`config.mk`:
```
export PLATFORM = asap7
export DESIGN_NAME = flux_frame_sequencer_flat
export DESIGN_NICKNAME = d
export VERILOG_FILES = /design/src/rtl/flux_frame_sequencer_pkg.sv /design/src/rtl/flux_frame_sequencer_if.sv /design/src/rtl/flux_threshold_avg.sv /design/src/rtl/flux_frame_sequencer.sv /design/src/flat_wrapper.sv
export SDC_FILE = /design/constraint.sdc
export NUM_CORES = 1
export LEC_CHECK = 0
export ABC_AREA = 1
export BUFFER_PORTS_ARGS = -buffer_cell BUFx2_ASAP7_75t_R
export CORE_AREA = 1 1 23.1 23.3
export CORNER = TC
export DETAILED_ROUTE_END_ITERATION = 16
export DIE_AREA = 0 0 24.1 24.3
export GPL_TIMING_DRIVEN = 0
export PLACE_DENSITY = 0.72
export SYNTH_ARGS = -nofsm -noshare
export SYNTH_HDL_FRONTEND = slang
export SYNTH_SLANG_ARGS = --single-unit
```
`constraint.sdc`:
```
# times in ps, capacitances in fF
create_clock -name clk -period 680 [get_ports clk]
set_input_delay 68 -clock clk [delete_from_list [all_inputs] [get_ports clk]]
set_output_delay 68 -clock clk [all_outputs]
set_load 0.5 [all_outputs]
```
`src/rtl/flux_frame_sequencer_pkg.sv`:
```
// ---------------------------------------------------------------------------
// flux_frame_sequencer_pkg
// Shared definitions for the flux frame sequencer:
//   - seq_state_e    : sequencer FSM state encoding
//   - flux_t         : default-width flux / running-average word
//   - *_DEFAULT      : default bin width, flux width, absolute beat floor and
//                      WAIT_DONE timeout
//   - HOLDOFF_LOAD   : frames a beat blocks further beats for (only used when
//                      BEAT_HOLDOFF_EN is defined)
// ---------------------------------------------------------------------------
package flux_frame_sequencer_pkg;

    localparam int BIN_W_DEFAULT    = 16;
    localparam int FLUX_W_DEFAULT   = 32;
    localparam int MIN_FLUX_DEFAULT = 256;
    localparam int TIMEOUT_DEFAULT  = 64;

    localparam logic [1:0] HOLDOFF_LOAD = 2'd2;

    typedef logic [FLUX_W_DEFAULT-1:0] flux_t;

    typedef enum logic [1:0] {
        IDLE      = 2'd0,
        STREAM    = 2'd1,
        WAIT_DONE = 2'd2,
        EVAL      = 2'd3
    } seq_state_e;

endpackage

```
`src/rtl/flux_frame_sequencer_if.sv`:
```
// ---------------------------------------------------------------------------
// flux_frame_sequencer_if
// Valid/ready bin stream feeding the sequencer.
//   bin_valid : source has a bin magnitude-squared word on bin_data
//   bin_data  : W-bit bin magnitude-squared
//   bin_ready : sequencer accepts the bin this cycle
// Modports: master (bin source), slave (sequencer).
// ---------------------------------------------------------------------------
interface flux_frame_sequencer_if
    import flux_frame_sequencer_pkg::*;
#(
    parameter int W = BIN_W_DEFAULT
);
    logic         bin_valid;
    logic [W-1:0] bin_data;
    logic         bin_ready;

    modport master (
        output bin_valid,
        output bin_data,
        input  bin_ready
    );

    modport slave (
        input  bin_valid,
        input  bin_data,
        output bin_ready
    );
endinterface

```
`src/rtl/flux_threshold_avg.sv`:
```
// ---------------------------------------------------------------------------
// flux_threshold_avg
// Running flux average and adaptive beat threshold.
//   clk       : clock
//   reset     : asynchronous, active-low; clears the average
//   flux      : frame flux under evaluation
//   update    : one-cycle strobe; folds flux into the average at this edge
//   avg       : current running average (registered)
//   above_thr : flux > avg + (avg >> THR_SHIFT), threshold saturating at
//               all-ones; evaluated against the pre-update average
// Average update: avg - (avg >> AVG_SHIFT) + (flux >> AVG_SHIFT), truncating.
// The subtraction cannot underflow, and the sum is clamped in case the
// rounding ever pushes it past the word width.
// ---------------------------------------------------------------------------
module flux_threshold_avg
    import flux_frame_sequencer_pkg::*;
#(
    parameter int FW        = FLUX_W_DEFAULT,
    parameter int AVG_SHIFT = 3,
    parameter int THR_SHIFT = 1
)(
    input  logic          clk,
    input  logic          reset,
    input  logic [FW-1:0] flux,
    input  logic          update,
    output logic [FW-1:0] avg,
    output logic          above_thr
);

    logic [FW-1:0] avg_q;
    logic [FW-1:0] avg_d;
    logic [FW-1:0] thr;
    logic [FW:0]   thr_sum;
    logic [FW:0]   avg_sum;

    always_comb begin
        thr_sum   = {1'b0, avg_q} + {1'b0, (avg_q >> THR_SHIFT)};
        thr       = thr_sum[FW] ? {FW{1'b1}} : thr_sum[FW-1:0];
        above_thr = (flux > thr);

        avg_sum   = {1'b0, (avg_q - (avg_q >> AVG_SHIFT))} + {1'b0, (flux >> AVG_SHIFT)};
        avg_d     = avg_q;
        if (update) begin
            avg_d = avg_sum[FW] ? {FW{1'b1}} : avg_sum[FW-1:0];
        end
    end

    always_ff @(posedge clk or negedge reset) begin
        if (!reset) begin
            avg_q <= '0;
        end else begin
            avg_q <= avg_d;
        end
    end

    assign avg = avg_q;

endmodule

```
`src/rtl/flux_frame_sequencer.sv`:
```
// ---------------------------------------------------------------------------
// flux_frame_sequencer
// Streams N bins per frame into the spectral_flux datapath, waits for the
// frame's flux, and decides whether the frame is a beat.
//
// Ports:
//   clk            : sole clock
//   reset          : asynchronous, active-low; forces IDLE and clears all
//                    outputs, the average, counters and holdoff
//   enable         : run request (sampled in IDLE and at the end of EVAL)
//   bin_bus        : slave side of the bin valid/ready stream
//   mag_valid      : registered copy of each accepted bin, 1 cycle later
//   mag_sq         : bin data for the spectral_flux datapath
//   sf_frame_done  : spectral_flux finished the frame (only honoured in
//                    WAIT_DONE)
//   sf_flux_accum  : frame flux from spectral_flux
//   beat           : one-cycle pulse after an EVAL that qualified as a beat
//   beat_strength  : flux of the most recent beat
//   frame_count    : evaluated frames, wraps at 2^16
//   busy           : FSM not in IDLE
//   timeout_err    : sticky; WAIT_DONE ran TIMEOUT cycles without a flux
//
// Build option: define BEAT_HOLDOFF_EN to block beats for the two frames
// following a beat (the average keeps updating during holdoff).
//
// All outputs are registered and track the next FSM state, so e.g.
// bin_ready falls on the same edge that moves the FSM out of STREAM.
// ---------------------------------------------------------------------------
module flux_frame_sequencer
    import flux_frame_sequencer_pkg::*;
#(
    parameter int W               = BIN_W_DEFAULT,
    parameter int N               = 8,
    parameter int MAX_FLUX_LENGTH = FLUX_W_DEFAULT,
    parameter int AVG_SHIFT       = 3,
    parameter int THR_SHIFT       = 1,
    parameter int MIN_FLUX        = MIN_FLUX_DEFAULT,
    parameter int TIMEOUT         = TIMEOUT_DEFAULT
)(
    input  logic                       clk,
    input  logic                       reset,
    input  logic                       enable,
    flux_frame_sequencer_if.slave      bin_bus,
    output logic                       mag_valid,
    output logic [W-1:0]               mag_sq,
    input  logic                       sf_frame_done,
    input  logic [MAX_FLUX_LENGTH-1:0] sf_flux_accum,
    output logic                       beat,
    output logic [MAX_FLUX_LENGTH-1:0] beat_strength,
    output logic [15:0]                frame_count,
    output logic                       busy,
    output logic                       timeout_err
);

    localparam int FW = MAX_FLUX_LENGTH;
    localparam int CW = (N > 1) ? $clog2(N) : 1;
    localparam int TW = (TIMEOUT > 1) ? $clog2(TIMEOUT) : 1;

    localparam logic [CW-1:0] CNT_LAST  = CW'(N - 1);
    localparam logic [TW-1:0] WAIT_LAST = TW'(TIMEOUT - 1);
    localparam logic [FW-1:0] MIN_FLUX_V = FW'(MIN_FLUX);

    seq_state_e     state_q, state_d;
    logic [CW-1:0]  bin_cnt_q, bin_cnt_d;
    logic [TW-1:0]  wait_cnt_q, wait_cnt_d;
    logic [FW-1:0]  flux_q, flux_d;
    logic           bin_ready_q, bin_ready_d;
    logic           busy_q, busy_d;
    logic           mag_valid_q, mag_valid_d;
    logic [W-1:0]   mag_sq_q, mag_sq_d;
    logic           beat_q, beat_d;
    logic [FW-1:0]  beat_strength_q, beat_strength_d;
    logic [15:0]    frame_count_q, frame_count_d;
    logic           timeout_err_q, timeout_err_d;
`ifdef BEAT_HOLDOFF_EN
    logic [1:0]     holdoff_q, holdoff_d;
`endif

    logic           accept;
    logic           beat_fire;
    logic           avg_update;
    logic           above_thr;
    logic [FW-1:0]  avg;

    // Average/threshold see the captured frame flux; the strobe is the EVAL
    // cycle, so the threshold compare uses the average from before this frame.
    flux_threshold_avg #(
        .FW        (FW),
        .AVG_SHIFT (AVG_SHIFT),
        .THR_SHIFT (THR_SHIFT)
    ) u_thr_avg (
        .clk       (clk),
        .reset     (reset),
        .flux      (flux_q),
        .update    (avg_update),
        .avg       (avg),
        .above_thr (above_thr)
    );

    always_comb begin
        accept          = bin_ready_q && bin_bus.bin_valid;

        state_d         = state_q;
        bin_cnt_d       = bin_cnt_q;
        wait_cnt_d      = wait_cnt_q;
        flux_d          = flux_q;
        mag_valid_d     = accept;
        mag_sq_d        = accept ? bin_bus.bin_data : mag_sq_q;
        beat_d          = 1'b0;
        beat_strength_d = beat_strength_q;
        frame_count_d   = frame_count_q;
        timeout_err_d   = timeout_err_q;
        avg_update      = 1'b0;
        beat_fire       = 1'b0;
`ifdef BEAT_HOLDOFF_EN
        holdoff_d       = holdoff_q;
`endif

        case (state_q)
            IDLE: begin
                if (enable) begin
                    state_d = STREAM;
                end
            end

            // enable is deliberately ignored here: a frame, once started,
            // always runs to all N bins.
            STREAM: begin
                if (accept) begin
                    if (bin_cnt_q == CNT_LAST) begin
                        bin_cnt_d = '0;
                        state_d   = WAIT_DONE;
                    end else begin
                        bin_cnt_d = bin_cnt_q + CW'(1);
                    end
                end
            end

            // A late sf_frame_done still wins on the last wait cycle.
            WAIT_DONE: begin
                if (sf_frame_done) begin
                    flux_d     = sf_flux_accum;
                    wait_cnt_d = '0;
                    state_d    = EVAL;
                end else if (wait_cnt_q == WAIT_LAST) begin
                    wait_cnt_d    = '0;
                    timeout_err_d = 1'b1;
                    state_d       = IDLE;
                end else begin
                    wait_cnt_d = wait_cnt_q + TW'(1);
                end
            end

            EVAL: begin
                avg_update = 1'b1;
                beat_fire  = above_thr && (flux_q > MIN_FLUX_V);
`ifdef BEAT_HOLDOFF_EN
                if (holdoff_q != 2'd0) begin
                    beat_fire = 1'b0;
                    holdoff_d = holdoff_q - 2'd1;
                end
                if (beat_fire) begin
                    holdoff_d = HOLDOFF_LOAD;
                end
`endif
                beat_d = beat_fire;
                if (beat_fire) begin
                    beat_strength_d = flux_q;
                end
                frame_count_d = frame_count_q + 16'd1;
                state_d       = enable ? STREAM : IDLE;
            end

            default: begin
                state_d = IDLE;
            end
        endcase

        bin_ready_d = (state_d == STREAM);
        busy_d      = (state_d != IDLE);
    end

    always_ff @(posedge clk or negedge reset) begin
        if (!reset) begin
            state_q         <= IDLE;
            bin_cnt_q       <= '0;
            wait_cnt_q      <= '0;
            flux_q          <= '0;
            bin_ready_q     <= 1'b0;
            busy_q          <= 1'b0;
            mag_valid_q     <= 1'b0;
            mag_sq_q        <= '0;
            beat_q          <= 1'b0;
            beat_strength_q <= '0;
            frame_count_q   <= '0;
            timeout_err_q   <= 1'b0;
`ifdef BEAT_HOLDOFF_EN
            holdoff_q       <= 2'd0;
`endif
        end else begin
            state_q         <= state_d;
            bin_cnt_q       <= bin_cnt_d;
            wait_cnt_q      <= wait_cnt_d;
            flux_q          <= flux_d;
            bin_ready_q     <= bin_ready_d;
            busy_q          <= busy_d;
            mag_valid_q     <= mag_valid_d;
            mag_sq_q        <= mag_sq_d;
            beat_q          <= beat_d;
            beat_strength_q <= beat_strength_d;
            frame_count_q   <= frame_count_d;
            timeout_err_q   <= timeout_err_d;
`ifdef BEAT_HOLDOFF_EN
            holdoff_q       <= holdoff_d;
`endif
        end
    end

    assign bin_bus.bin_ready = bin_ready_q;
    assign mag_valid         = mag_valid_q;
    assign mag_sq            = mag_sq_q;
    assign beat              = beat_q;
    assign beat_strength     = beat_strength_q;
    assign frame_count       = frame_count_q;
    assign busy              = busy_q;
    assign timeout_err       = timeout_err_q;

endmodule

```
`src/flat_wrapper.sv`:
```
// flat-port wrapper written by rule: the top's interface ports become plain ports
module flux_frame_sequencer_flat import flux_frame_sequencer_pkg::*;
#(
    parameter int W               = BIN_W_DEFAULT,
    parameter int N               = 8,
    parameter int MAX_FLUX_LENGTH = FLUX_W_DEFAULT,
    parameter int AVG_SHIFT       = 3,
    parameter int THR_SHIFT       = 1,
    parameter int MIN_FLUX        = MIN_FLUX_DEFAULT,
    parameter int TIMEOUT         = TIMEOUT_DEFAULT
)
  (clk, reset, enable, mag_valid, mag_sq, sf_frame_done, sf_flux_accum, beat, beat_strength, frame_count, busy, timeout_err, bin_bus_bin_valid, bin_bus_bin_data, bin_bus_bin_ready);
  flux_frame_sequencer_if #(.W(W)) bin_bus_i ();
  input  logic clk;
  input  logic reset;
  input  logic enable;
  output logic mag_valid;
  output logic [W-1:0] mag_sq;
  input  logic sf_frame_done;
  input  logic [MAX_FLUX_LENGTH-1:0] sf_flux_accum;
  output logic beat;
  output logic [MAX_FLUX_LENGTH-1:0] beat_strength;
  output logic [15:0] frame_count;
  output logic busy;
  output logic timeout_err;
  input wire logic [$bits(bin_bus_i.bin_valid)-1:0] bin_bus_bin_valid;
  input wire logic [$bits(bin_bus_i.bin_data)-1:0] bin_bus_bin_data;
  output wire logic [$bits(bin_bus_i.bin_ready)-1:0] bin_bus_bin_ready;
  assign bin_bus_i.bin_valid = bin_bus_bin_valid;
  assign bin_bus_i.bin_data = bin_bus_bin_data;
  assign bin_bus_bin_ready = bin_bus_i.bin_ready;
  flux_frame_sequencer #(.W(W), .N(N), .MAX_FLUX_LENGTH(MAX_FLUX_LENGTH), .AVG_SHIFT(AVG_SHIFT), .THR_SHIFT(THR_SHIFT), .MIN_FLUX(MIN_FLUX), .TIMEOUT(TIMEOUT)) u_core (.clk(clk), .reset(reset), .enable(enable), .bin_bus(bin_bus_i), .mag_valid(mag_valid), .mag_sq(mag_sq), .sf_frame_done(sf_frame_done), .sf_flux_accum(sf_flux_accum), .beat(beat), .beat_strength(beat_strength), .frame_count(frame_count), .busy(busy), .timeout_err(timeout_err));
endmodule
```
=== Word level (Yosys, flattened, before mapping) ===
Index checks and enable logic that the tools add are counted.

* Reductions and logical operators: 8
* $add $sub $neg: 6
* Bitwise operators: 1
* Order comparisons: 2
* Eq/ne operators: 6
* Muxes and demuxes: 14

{| class="wikitable"
|+ Operators with widths
! cell !! count
|-
| $mux 32 || 2
|-
| $add 32x29->33 || 1
|-
| $add 32x31->33 || 1
|-
| $gt 32x32->1 || 1
|-
| $gt 32x9->1 const B || 1
|-
| $sub 32x29->32 || 1
|-
| $add 16x1->16 const B || 1
|-
| $mux 6 || 2
|-
| $mux 2 || 5
|-
| $pmux 2 s4 || 1
|-
| $add 6x1->6 const B || 1
|-
| $eq 6x6->1 const B || 1
|-
| $reduce_and 2->1 || 3
|-
| $eq 2x1->1 const B || 2
|-
| $eq 2x2->1 const B || 2
|-
| $add 3x1->3 const B || 1
|-
| $eq 3x3->1 const B || 1
|-
| $mux 1 || 3
|-
| $mux 3 || 1
|-
| $reduce_and 3->1 || 1
|-
| $logic_and 1x1->1 || 2
|-
| $logic_not 2->1 || 1
|-
| $reduce_bool 2->1 || 1
|-
| $not 1->1 || 1
|}

* Output and inout bits: 69
* Word-level logic and storage cells: 50
* Input port bits: 53
* Register bits: 144

=== Depth between registers and ports, before layout ===
Gate-level depths: netlist of run 1.

* Word-level depth: 5
* Mapped depth: 24
* Gate-level depth less buffers: 23

=== Cells and area by module ===
Synthesis of run 1 repeated with hierarchy kept, for this count alone.

* Cell total of the unflattened synthesis: 2036
* Area total of the unflattened synthesis: 236.415 um^2

{| class="wikitable"
|+ Modules (own cells, without submodules)
! module !! area each (um^2) !! instances !! cells an instance !! sequential area each (um^2)
|-
| flux_threshold_avg || 157.158 || 1 || 1488 || 12.131
|-
| flux_frame_sequencer || 79.257 || 1 || 548 || 42.457
|}

=== Least setup slack after synthesis of run 1 ===
OpenSTA, ideal clock, no wires.

* Kind: reg-to-reg
* Start point: register u_core.u_thr_avg.avg_q[5], in the netlist u_core.u_thr_avg.avg[5]
* End point: register u_core.beat_strength_q[15], in the netlist u_core.beat_strength[15]
* Slack: 101.5 ps
* Required time: 658.4 ps
* Library setup time: 21.6 ps
* Data arrival time: 556.9 ps
* Cell stages (with the launch flop): 22
* Cell sequence: DFFASRHQNx1 > BUFx4f > INVx3 > OA21x2 > INVx1 > OAI21x1 > AOI21x1 > OAI21x1 > AOI21x1 > BUFx4f > NAND2x1 > XOR2x2 > NAND2x1 > NOR2x1 > AOI21x1 > NOR2x1 > NOR2x1 > NOR3x1 > OAI21x1 > BUFx12f > NOR2x2 > NOR2x2

* Word-level cells in the longest chain between the ends: 5

{| class="wikitable"
|+ Ends and longest elaborated chain
! element !! line !! source
|-
| from (decl) || flux_threshold_avg.sv:30 || <nowiki>logic [FW-1:0] avg_q;</nowiki>
|-
| from (signal assigned) || flux_threshold_avg.sv:52 || <nowiki>avg_q <= avg_d;</nowiki>
|-
| $add 32x31->33 || flux_threshold_avg.sv:37 || <nowiki>thr_sum = {1'b0, avg_q} + {1'b0, (avg_q >> THR_SHIFT)};</nowiki>
|-
| $mux 32 || flux_threshold_avg.sv:38 || <nowiki>thr = thr_sum[FW] ? {FW{1'b1}} : thr_sum[FW-1:0];</nowiki>
|-
| $gt 32x32->1 || flux_threshold_avg.sv:39 || <nowiki>above_thr = (flux > thr);</nowiki>
|-
| $logic_and 1x1->1 || flux_frame_sequencer.sv:156 || <nowiki>beat_fire = above_thr && (flux_q > MIN_FLUX_V);</nowiki>
|-
| $reduce_and 2->1 (no source line) || n/a ||
|-
| to (signal assigned) || flux_frame_sequencer.sv:210 || <nowiki>beat_strength_q <= beat_strength_d;</nowiki>
|-
| to (decl) || flux_frame_sequencer.sv:72 || <nowiki>logic [FW-1:0] beat_strength_q, beat_strength_d;</nowiki>
|}

Every way passes these cells.
A chain may end at the register's enable or synchronous reset.

=== Worst setup path after layout of run 1 ===
* Start point: register u_core.u_thr_avg.avg_q[5], in the netlist u_core.u_thr_avg.avg[5]
* End point: register u_core.beat_strength_q[29], in the netlist u_core.beat_strength[29]

The elaborated chain is that of the path after synthesis.

==> impl_metrics.csv, run 1 <==
group,metric,value,unit
route,drt_iter0_drc,230,
sta,rsz0062_at_grt,"no",
layout,final_util,55.68,%
sta,skew,9.637,ps
route,vias,17700,
layout,final_cell_mix,"383 x INVx1, 228 x NOR2x1, 225 x NAND2x1",
cts,cts_max_level,4,
worst_setup_path,path_max_fanout,10,
sta,finalSetupViolCount,0,
logic_synthesis,synth_comb_area_leader,"simple AND/OR/NAND/NOR gates",
global_routing,grtUsageTotal,11.13,%
sta,max_freq,1556,MHz
route,route.m3.wl,2693,um
layout,multi_input_area,162.6,um^2
floorplanning,die_x,24.10,um
sta,hold-worst-slack,12.24,ps
logic_synthesis,synthDistinctLibCells,37,
layout,synthToLayoutAreaGrowth,12.37,%
sta,totalNegativeSetupSlack,0,ps
global_routing,grt-busiest-layer,"M2",
logic_synthesis,synth_area,241.7,um^2
route,drt-total-wl,5284,um
place,port_buffers,120,
logic_synthesis,synth-xor-area-share,10.88,%
worst_setup_path,startpoint_type,"register",
global_routing,grt_max_degree,54,
hold_path,min_path_type,"in2async",
cts,cts_made_buffers,17,
sta,layout_min_cycle_time,642.8,ps
cts,cts_max_path_buffers,2,
floorplanning,core,487.8,um^2
logic_synthesis,async_flop_share,100.0,%
cts,cts_tree,"done",
route,wire_per_inst,2.072,um
route,viasPerCell,6.940,
sta,finalMaxSlewViolations,0,
sta,relSlewSlack,58.29,%
place,hpwl,4483,um
logic_synthesis,ys.flop_type,"DFFASRHQNx1",
global_routing,grt_pass1_wl,8307,um
layout,final_common_cell,"INVx1",
layout,drive_gt1_share,24.90,%
cts,cts_root_buffer,"BUFx8",
logic_synthesis,synthSimpleGateAreaFrac,29.76,%
worst_setup_path,end_kind,"register",
layout,seq_area,54.59,um^2
floorplanning,fp.dieArea,585.6,um^2
layout,finalNetCount,2430,
logic_synthesis,synth_compound_area_share,25.93,%
floorplanning,ios,122,
worst_setup_path,worstSetupPathType,"reg2reg",
worst_setup_path,required,742,ps
layout,fill_cells,2655,
route,drc_errors,0,
sta,fin_crit_sh,94.54,%
global_routing,use_m3,23.56,%
sta,hold_viol,0,
route,dr_wl_m4,519,um
cts,clk_pin_slew_worst_paths,14,ps
floorplanning,rows,82,
logic_synthesis,synth_cells,2084,
cts,cts_sinks,144,
place,gp_congestion,0.6238,
layout,diodes,0,
sta,worst_pin_slew,133.5,ps
cts,cts_resized,0,
route,wl_m2,1943,um
run,max_cap_violations,0,
worst_setup_path,cp.arrival,705,ps
logic_synthesis,ys_seq_area_share,22.58,%
route,antenna_left,0,
floorplanning,die_y,24.30,um
global_routing,overflow,0,
global_routing,use_m4,2.915,%
status,outcome,"complete, no violations",
route,drtPass1Iterations,4,
global_routing,m2_usage,25.09,%
logic_synthesis,synth-seq-cells,144,
cts,clk_latency,85,ps
logic_synthesis,yosys_warnings,1,
global_routing,grt_pass1_vias,16820,
floorplanning,start_util,49.55,%
logic_synthesis,synth_fa_ha_area_share,0.7178,%
logic_synthesis,avgSynthCellArea,0.1160,um^2
## area by class of cell
| class | count | share of cell area [%] |
|---|---|---|
| Buffer | 73 | 2.641 |
| Clock buffer | 19 | 2.104 |
| Clock inverter | 13 | 0.9877 |
| Inverter | 391 | 6.361 |
| Multi-Input combinational cell | 1475 | 59.87 |
| Sequential cell | 144 | 20.10 |
| Tap cell | 164 | 1.761 |
| Tie cell | 144 | 2.319 |
| Timing Repair Buffer | 127 | 3.854 |
## logic make-up after synthesis
logic type	Yosys count
adders and majority gates	11
AOI/OAI and AO/OA	572
DFF	144
buffers and inverters	464
xor gates and xnor gates	164
and+or+nand+nor	728
other	1
## worst max-delay path: stages, from the launching register on
cell,delay [ps]
DFFASRHQNx1,73
BUFx4f,39
INVx3,20
OA21x2,28
INVx1,15
OAI21x1,18
AOI21x1,17
OAI21x1,28
AOI21x1,19
BUFx6f,25
BUFx4f,33
NAND2x1,28
XOR2x2,33
NAND2x1,17
NOR2x1,19
AOI21x1,15
NOR2x1,20
NOR2x1,19
NOR3x1,16
OAI21x1,59
BUFx12f,40
NOR2x2,15
NOR2x2,13
## synth_stat cells, types with 20 or more instances
cell         number  area [um^2]
AO21x1          132        11.55
OA21x2           48        4.899
OAI21x1         171        19.95
NOR3x1           20        3.208
NAND2x1         225        19.68
NOR2x2           61        8.894
BUFx2            40        2.916
INVx1           383        16.75
AND3x1           72        6.299
NOR2x1          228        19.95
XOR2x2          112        17.96
DFFASRHQNx1     144        54.59
NAND3x1          37        5.934
AOI21x1         209        24.38
XNOR2x2          52        8.340
AND2x2           63        5.511
## flip-flops by register name (all words and copies together) (netlist names)
name and count:
u_core.flux_q 32, u_core.mag_sq 16, u_core.frame_count 16, u_core.bin_bus.bin_ready 1, u_core.beat 1, u_core.wait_cnt_q 6, u_core.busy 1, u_core.u_thr_avg.avg 32
u_core.mag_valid 1, u_core.bin_cnt_q 3, u_core.timeout_err 1, u_core.beat_strength 32, u_core.state_q 2
## worst paths after layout
kind / from / end / slack [ps] / depth (start not counted)
hold reg to reg: u_core.wait_cnt_q[4] / u_core.wait_cnt_q[4] / 64 / 1
setup / recovery: u_core.u_thr_avg.avg[5] / u_core.beat_strength[29] / 37 / 22
setup reg to reg: u_core.u_thr_avg.avg[5] / u_core.beat_strength[29] / 37 / 22
max in group asynchronous: reset / u_core.frame_count[15] / 516 / 5
hold / removal: reset / u_core.beat_strength[4] / 12 / 3
min in group clk: sf_flux_accum[26] / u_core.flux_q[26] / 16 / 3
## per-stage QoR
step	cell area (um^2)	instances	setup slack [ps]
6_report	271.6	2550	37.16
3_5_place_dp	262.8	2514	21.98
4_1_cts	271.4	2548	18.74
2_1_floorplan	248.0	2227	101.5
5_1_grt	271.6	2550	14.50
3_3_place_gp	261.5	2511	27.73
## layer usage
metal	share of wire [%]	vias up
M7	0	-
M6	0	0
M5	2.4	0
M4	9.8	106
M3	51	860
M2	37	9757
M1	-	6975
## timing repair
action	4_1_cts	5_1_grt
hold endpoints to repair	2	0
setup endpoints to repair	0	30
hold buffers	2	0
setup buffers	0	2
Power of run 1 is left out: the tool's default activity adds up to more than one toggle a clock period on the data nets, which glitch-free logic cannot reach.
==> inputs of run 2 (changes only) <==
CORE_AREA = 1 1 21.2 21.4   (was 1 1 23.1 23.3)
CTS_CLUSTER_DIAMETER = 25   (was default)
DIE_AREA = 0 0 22.2 22.4   (was 0 0 24.1 24.3)
PLACE_DENSITY = 0.83   (was 0.72)
==> run 2 against run 1 <==
Compared with the run above: non-clock buffer count down 2; clock skew down 2.0 ps; worst setup slack worse by 15 ps; routed wire length down 2.2%; final area down 1.3%; critical path depth down 1.
==> impl_metrics.csv, run 2 (synthesis results as in run 1) <==
group,metric,value,unit
status,outcome,"complete, no violations",
global_routing,grtUsageTotal,12.87,%
layout,drive_gt1_share,24.83,%
floorplanning,die_x,22.20,um
layout,seq_area,54.59,um^2
floorplanning,rows,75,
worst_setup_path,cpPeakStageDelay,74,ps
route,wire_per_inst,2.039,um
sta,hold_viol,0,
global_routing,grt_pass1_wl,8229,um
worst_setup_path,cp.arrival,740,ps
worst_setup_path,crit_chain,"BUFx6f, XOR2x2, NAND2x1, NOR2x1, AOI21x1, OAI21x1, AOI21x1, INVx4, BUFx12f, AOI21x1, AOI21x1, OAI21x1, NOR2x2, NAND2x2, NOR2x1, AOI21x1, BUFx6f, OAI21x1, BUFx12f, NOR2x2, NOR2x2",
layout,final_cell_area,268.1,um^2
sta,max_freq,1520,MHz
floorplanning,core,407.9,um^2
route,drc_errors,0,
sta,worst_pin_slew,125.2,ps
layout,layout.cells.non_filler,2534,
route,viasPerCell,7.035,
sta,layout_min_cycle_time,657.8,ps
cts,cts_tree,"done",
place,dp.cells,2499,
layout,finalNetCount,2428,
cts,cts_made_buffers,17,
layout,multi_input_area,162.6,um^2
cts,cts_sinks,144,
sta,finalSetupViolCount,0,
sta,relSlewSlack,60.87,%
layout,final_cell_mix,"383 x INVx1, 228 x NOR2x1, 225 x NAND2x1",
sta,finalMaxSlewViolations,0,
layout,diodes,0,
route,drt-total-wl,5166,um
cts,clk_pin_slew_worst_paths,20,ps
place,gp_congestion,0.5984,
hold_path,min_path_type,"in2reg",
sta,totalNegativeSetupSlack,0,ps
layout,synthToLayoutAreaGrowth,10.94,%
cts,cts_max_path_buffers,2,
worst_setup_path,end_kind,"register",
floorplanning,fp.dieArea,497.3,um^2
worst_setup_path,path_max_fanout,10,
place,placedInstanceArea,262.0,um^2
global_routing,overflow,0,
worst_setup_path,required,762,ps
place,port_buffers,120,
run,max_cap_violations,0,
route,vias,17830,
sta,hold-worst-slack,8.401,ps
floorplanning,start_util,59.26,%
place,hpwl,4385,um
worst_setup_path,worstSetupPathType,"reg2reg",
worst_setup_path,startpoint_type,"register",
floorplanning,die_y,22.40,um
route,drtPass1Iterations,4,
route,drt_iter0_drc,202,
sta,skew,7.660,ps
cts,clk_latency,92,ps
sta,rsz0062_at_grt,"no",
route,antenna_left,0,
cts,cts_root_buffer,"BUFx4",
layout,fill_cells,2204,
sta,fin_crit_sh,96.74,%
layout,final_common_cell,"INVx1",
global_routing,grt_max_degree,61,
cts,cts_max_level,4,
worst_setup_path,crit_path_top_delay_cell,"DFFASRHQNx1",
global_routing,grt_pass1_vias,16920,
floorplanning,ios,122,
worst_setup_path,cp_common_cell,"AOI21x1",
## run 2: cell types whose count changed in the layout (fill, tap and decap cells not counted), moves of 2 or more
cell and change:
BUFx16f -16, INVx5 -3, CKINVDCx5p33 -2, BUFx10 +15, INVx6 +5, INVx3 -2
INVx8 +3
## run 2: stage by stage
stage,setup WS (ps),util [%]
detailed placement,26.57,64.23
global placement,33.92,64.01
finish,22.16,65.74
global route,2.912,65.74
CTS,22.92,65.70
floorplan,101.5,-
## run 2: final timing paths
check / slack, ps / cells after the start / from / endpoint
min in group asynchronous: 18 / 3 / reset / u_core.beat_strength[2]
hold reg to reg: 63 / 1 / u_core.wait_cnt_q[4] / u_core.wait_cnt_q[4]
hold / removal: 8 / 3 / bin_bus_bin_data[7] / u_core.mag_sq[7]
setup reg to reg: 22 / 21 / u_core.u_thr_avg.avg[6] / u_core.beat_strength[9]
setup / recovery: 22 / 21 / u_core.u_thr_avg.avg[6] / u_core.beat_strength[9]
max in group asynchronous: 551 / 4 / reset / u_core.u_thr_avg.avg[31]
## run 2: critical path, delay by kind of cell, from the launching register on
kind,cells,cell delay [ps]
AOI/OAI and AO/OA,8,218
xor gates and xnor gates,1,36
buffers and inverters,5,160
DFF,1,74
and+or+nand+nor,7,141
## run 2: layout make-up
type,instances,area share (%)
Clock buffer,18,1.332
Buffer,73,2.675
Clock inverter,14,0.8754
Tie cell,144,2.349
Sequential cell,144,20.36
Tap cell,150,1.631
Inverter,391,6.443
Timing Repair Buffer,125,3.687
Multi-Input combinational cell,1475,60.65
## run 2: layer usage
metal,wire length (um),global-route usage (%)
M5,132,3.018
M2,1752,28.99
M7,0,0
M4,609,3.094
M6,0,0
M3,2671,27.40
## run 2: what timing repair did
action                                  4_1_cts  5_1_grt
hold buffers                                  1        1
setup buffers                                 0        1
endpoints found under the setup margin        0       29
resized for setup                             0        0
endpoints found under the hold margin        30        1
Power of run 2 is left out for the same reason.
==> inputs of run 3 (changes only) <==
CORE_AREA = 1 1 29.5 29.7   (was 1 1 21.2 21.4)
DIE_AREA = 0 0 30.5 30.7   (was 0 0 22.2 22.4)
PLACE_DENSITY = 0.5   (was 0.83)
==> run 3 against run 2 <==
Compared with the run above: critical path depth is 2 higher; count of clock-buffer cells in the layout stayed put; non-clock buffer count is 5 higher.
==> impl_metrics.csv, run 3 (synthesis results as in run 1) <==
group,metric,value,unit
worst_setup_path,required,738,ps
route,drt_iter0_drc,280,
route,dr_wl_m4,374,um
hold_path,hold_start,"bin_bus_bin_data[1]",
sta,max_freq,1537,MHz
sta,fin_crit_sh,95.68,%
route,wire_per_inst,2.292,um
sta,finalSetupViolCount,0,
route,drtPass1Iterations,4,
layout,final_common_cell,"INVx1",
sta,layout_min_cycle_time,650.6,ps
sta,skew,20.20,ps
place,placedInstanceArea,265.4,um^2
global_routing,overflow,0,
worst_setup_path,worstSetupPathType,"reg2reg",
cts,cts_tree,"done",
route,antenna_left,0,
floorplanning,rows,106,
route,vias,17630,
route,route.m3.wl,3085,um
sta,hold_viol,0,
floorplanning,fp.dieArea,936.4,um^2
cts,cts_max_level,4,
global_routing,grt_max_degree,58,
cts,cts_made_buffers,17,
place,dp.cells,2615,
floorplanning,start_util,29.68,%
layout,finalNetCount,2433,
cts,cts_root_buffer,"BUFx8",
sta,rsz0062_at_grt,"no",
floorplanning,die_x,30.50,um
sta,relSlewSlack,54.63,%
layout,final_cell_mix,"383 x INVx1, 228 x NOR2x1, 225 x NAND2x1",
layout,final_cell_area,274.6,um^2
hold_path,min_path_type,"in2reg",
status,outcome,"complete, no violations",
worst_setup_path,startpoint_type,"register",
route,drt-total-wl,6085,um
route,wl_m2,2531,um
route,drc_errors,0,
worst_setup_path,cp.arrival,708,ps
cts,cts_max_path_buffers,2,
worst_setup_path,end_kind,"register",
sta,finalMaxSlewViolations,0,
layout,drive_gt1_share,24.99,%
worst_setup_path,rr_startpoint,"u_core.u_thr_avg.avg[0]",
sta,worst_pin_slew,145.2,ps
floorplanning,die_y,30.70,um
place,hpwl,5081,um
cts,cts_sinks,144,
place,gp_congestion,0.5889,
route,viasPerCell,6.640,
cts,clk_pin_slew_worst_paths,16,ps
layout,layout.cells.non_filler,2655,
worst_setup_path,path_max_fanout,8,
worst_setup_path,critPathLaunch,"u_core.u_thr_avg.avg[0]",
global_routing,grtUsageTotal,7.985,%
cts,clk_latency,93,ps
floorplanning,ios,122,
floorplanning,core,814.5,um^2
place,port_buffers,120,
run,max_cap_violations,0,
layout,diodes,0,
global_routing,grt_pass1_wl,9206,um
layout,synthToLayoutAreaGrowth,13.62,%
global_routing,grt_pass1_vias,16930,
-- run 3: area by class of cell --
type	count	area [um^2]
timing repair buffer	130	10.50
buffer	73	7.173
clock inverter	14	2.901
sequential	144	54.59
fill	4068	539.8
tap	266	7.757
multi-input combinational	1475	162.6
clock buffer	18	5.511
inverter	391	17.28
tie	144	6.299
-- run 3: worst paths after layout --
path,endpoint,slack [ps],cells after the start
max,u_core.u_thr_avg.avg[27],29,23
min,u_core.mag_sq[1],6,3
max reg2reg,u_core.u_thr_avg.avg[27],29,23
min reg2reg,u_core.wait_cnt_q[4],64,1
max in group asynchronous,u_core.u_thr_avg.avg[31],546,4
min in group asynchronous,u_core.u_thr_avg.avg[0],15,3
-- run 3: metal layers --
| metal | GRT usage [%] | up-vias | part of all wire (%) |
|---|---|---|---|
| M2 | 18.63 | 9941 | 42 |
| M4 | 1.771 | 84 | 6.1 |
| M1 | - | 6982 | - |
| M5 | 1.363 | 0 | 1.5 |
| M6 | 0 | 0 | 0 |
| M3 | 16.84 | 623 | 51 |
| M7 | 0 | - | 0 |
-- run 3: worst max-delay path, cell delays in order, from the launching register on --
cell and delay [ps]:
DFFASRHQNx1 54, BUFx2 37, INVx1 23, NOR2x1 18, FAx1 27, INVx1 24
NOR2x1 18, OAI21x1 25, NOR2x1 32, OAI21x1 27, AOI21x1 26, OAI21x1 38
NAND2x1 23, NAND2x1 18, AOI21x1 20, NOR2x1 42, OAI21x1 43, NOR2x1 27
NAND2x1 14, NOR2x1 19, INVx1 13, AOI21x1 15, OAI21x1 12, NAND2x1 16
-- run 3: metrics by stage --
step / setup TNS [ps] / setup slack [ps] / util, % / hold WS, ps
after floorplan: 0 / 101.5 / - / 46.84
after global placement: 0 / 1.497 / 32.47 / 64.17
after detailed placement: -3.811 / -1.308 / 32.58 / 63.68
after CTS: 0 / 17.45 / 33.67 / 6.504
after global routing: 0 / 4.305 / 33.72 / 0.2834
final: 0 / 29.37 / 33.72 / 6.027
-- run 3: what timing repair did --
action / 4_1_cts / 5_1_grt
endpoints found under the hold margin: 33 / 0
resized for setup: 0 / 0
setup buffers: 2 / 3
hold buffers: 3 / 0
pin swaps: 1 / 1
endpoints found under the setup margin: 30 / 29
Power of run 3 is left out for the same reason.
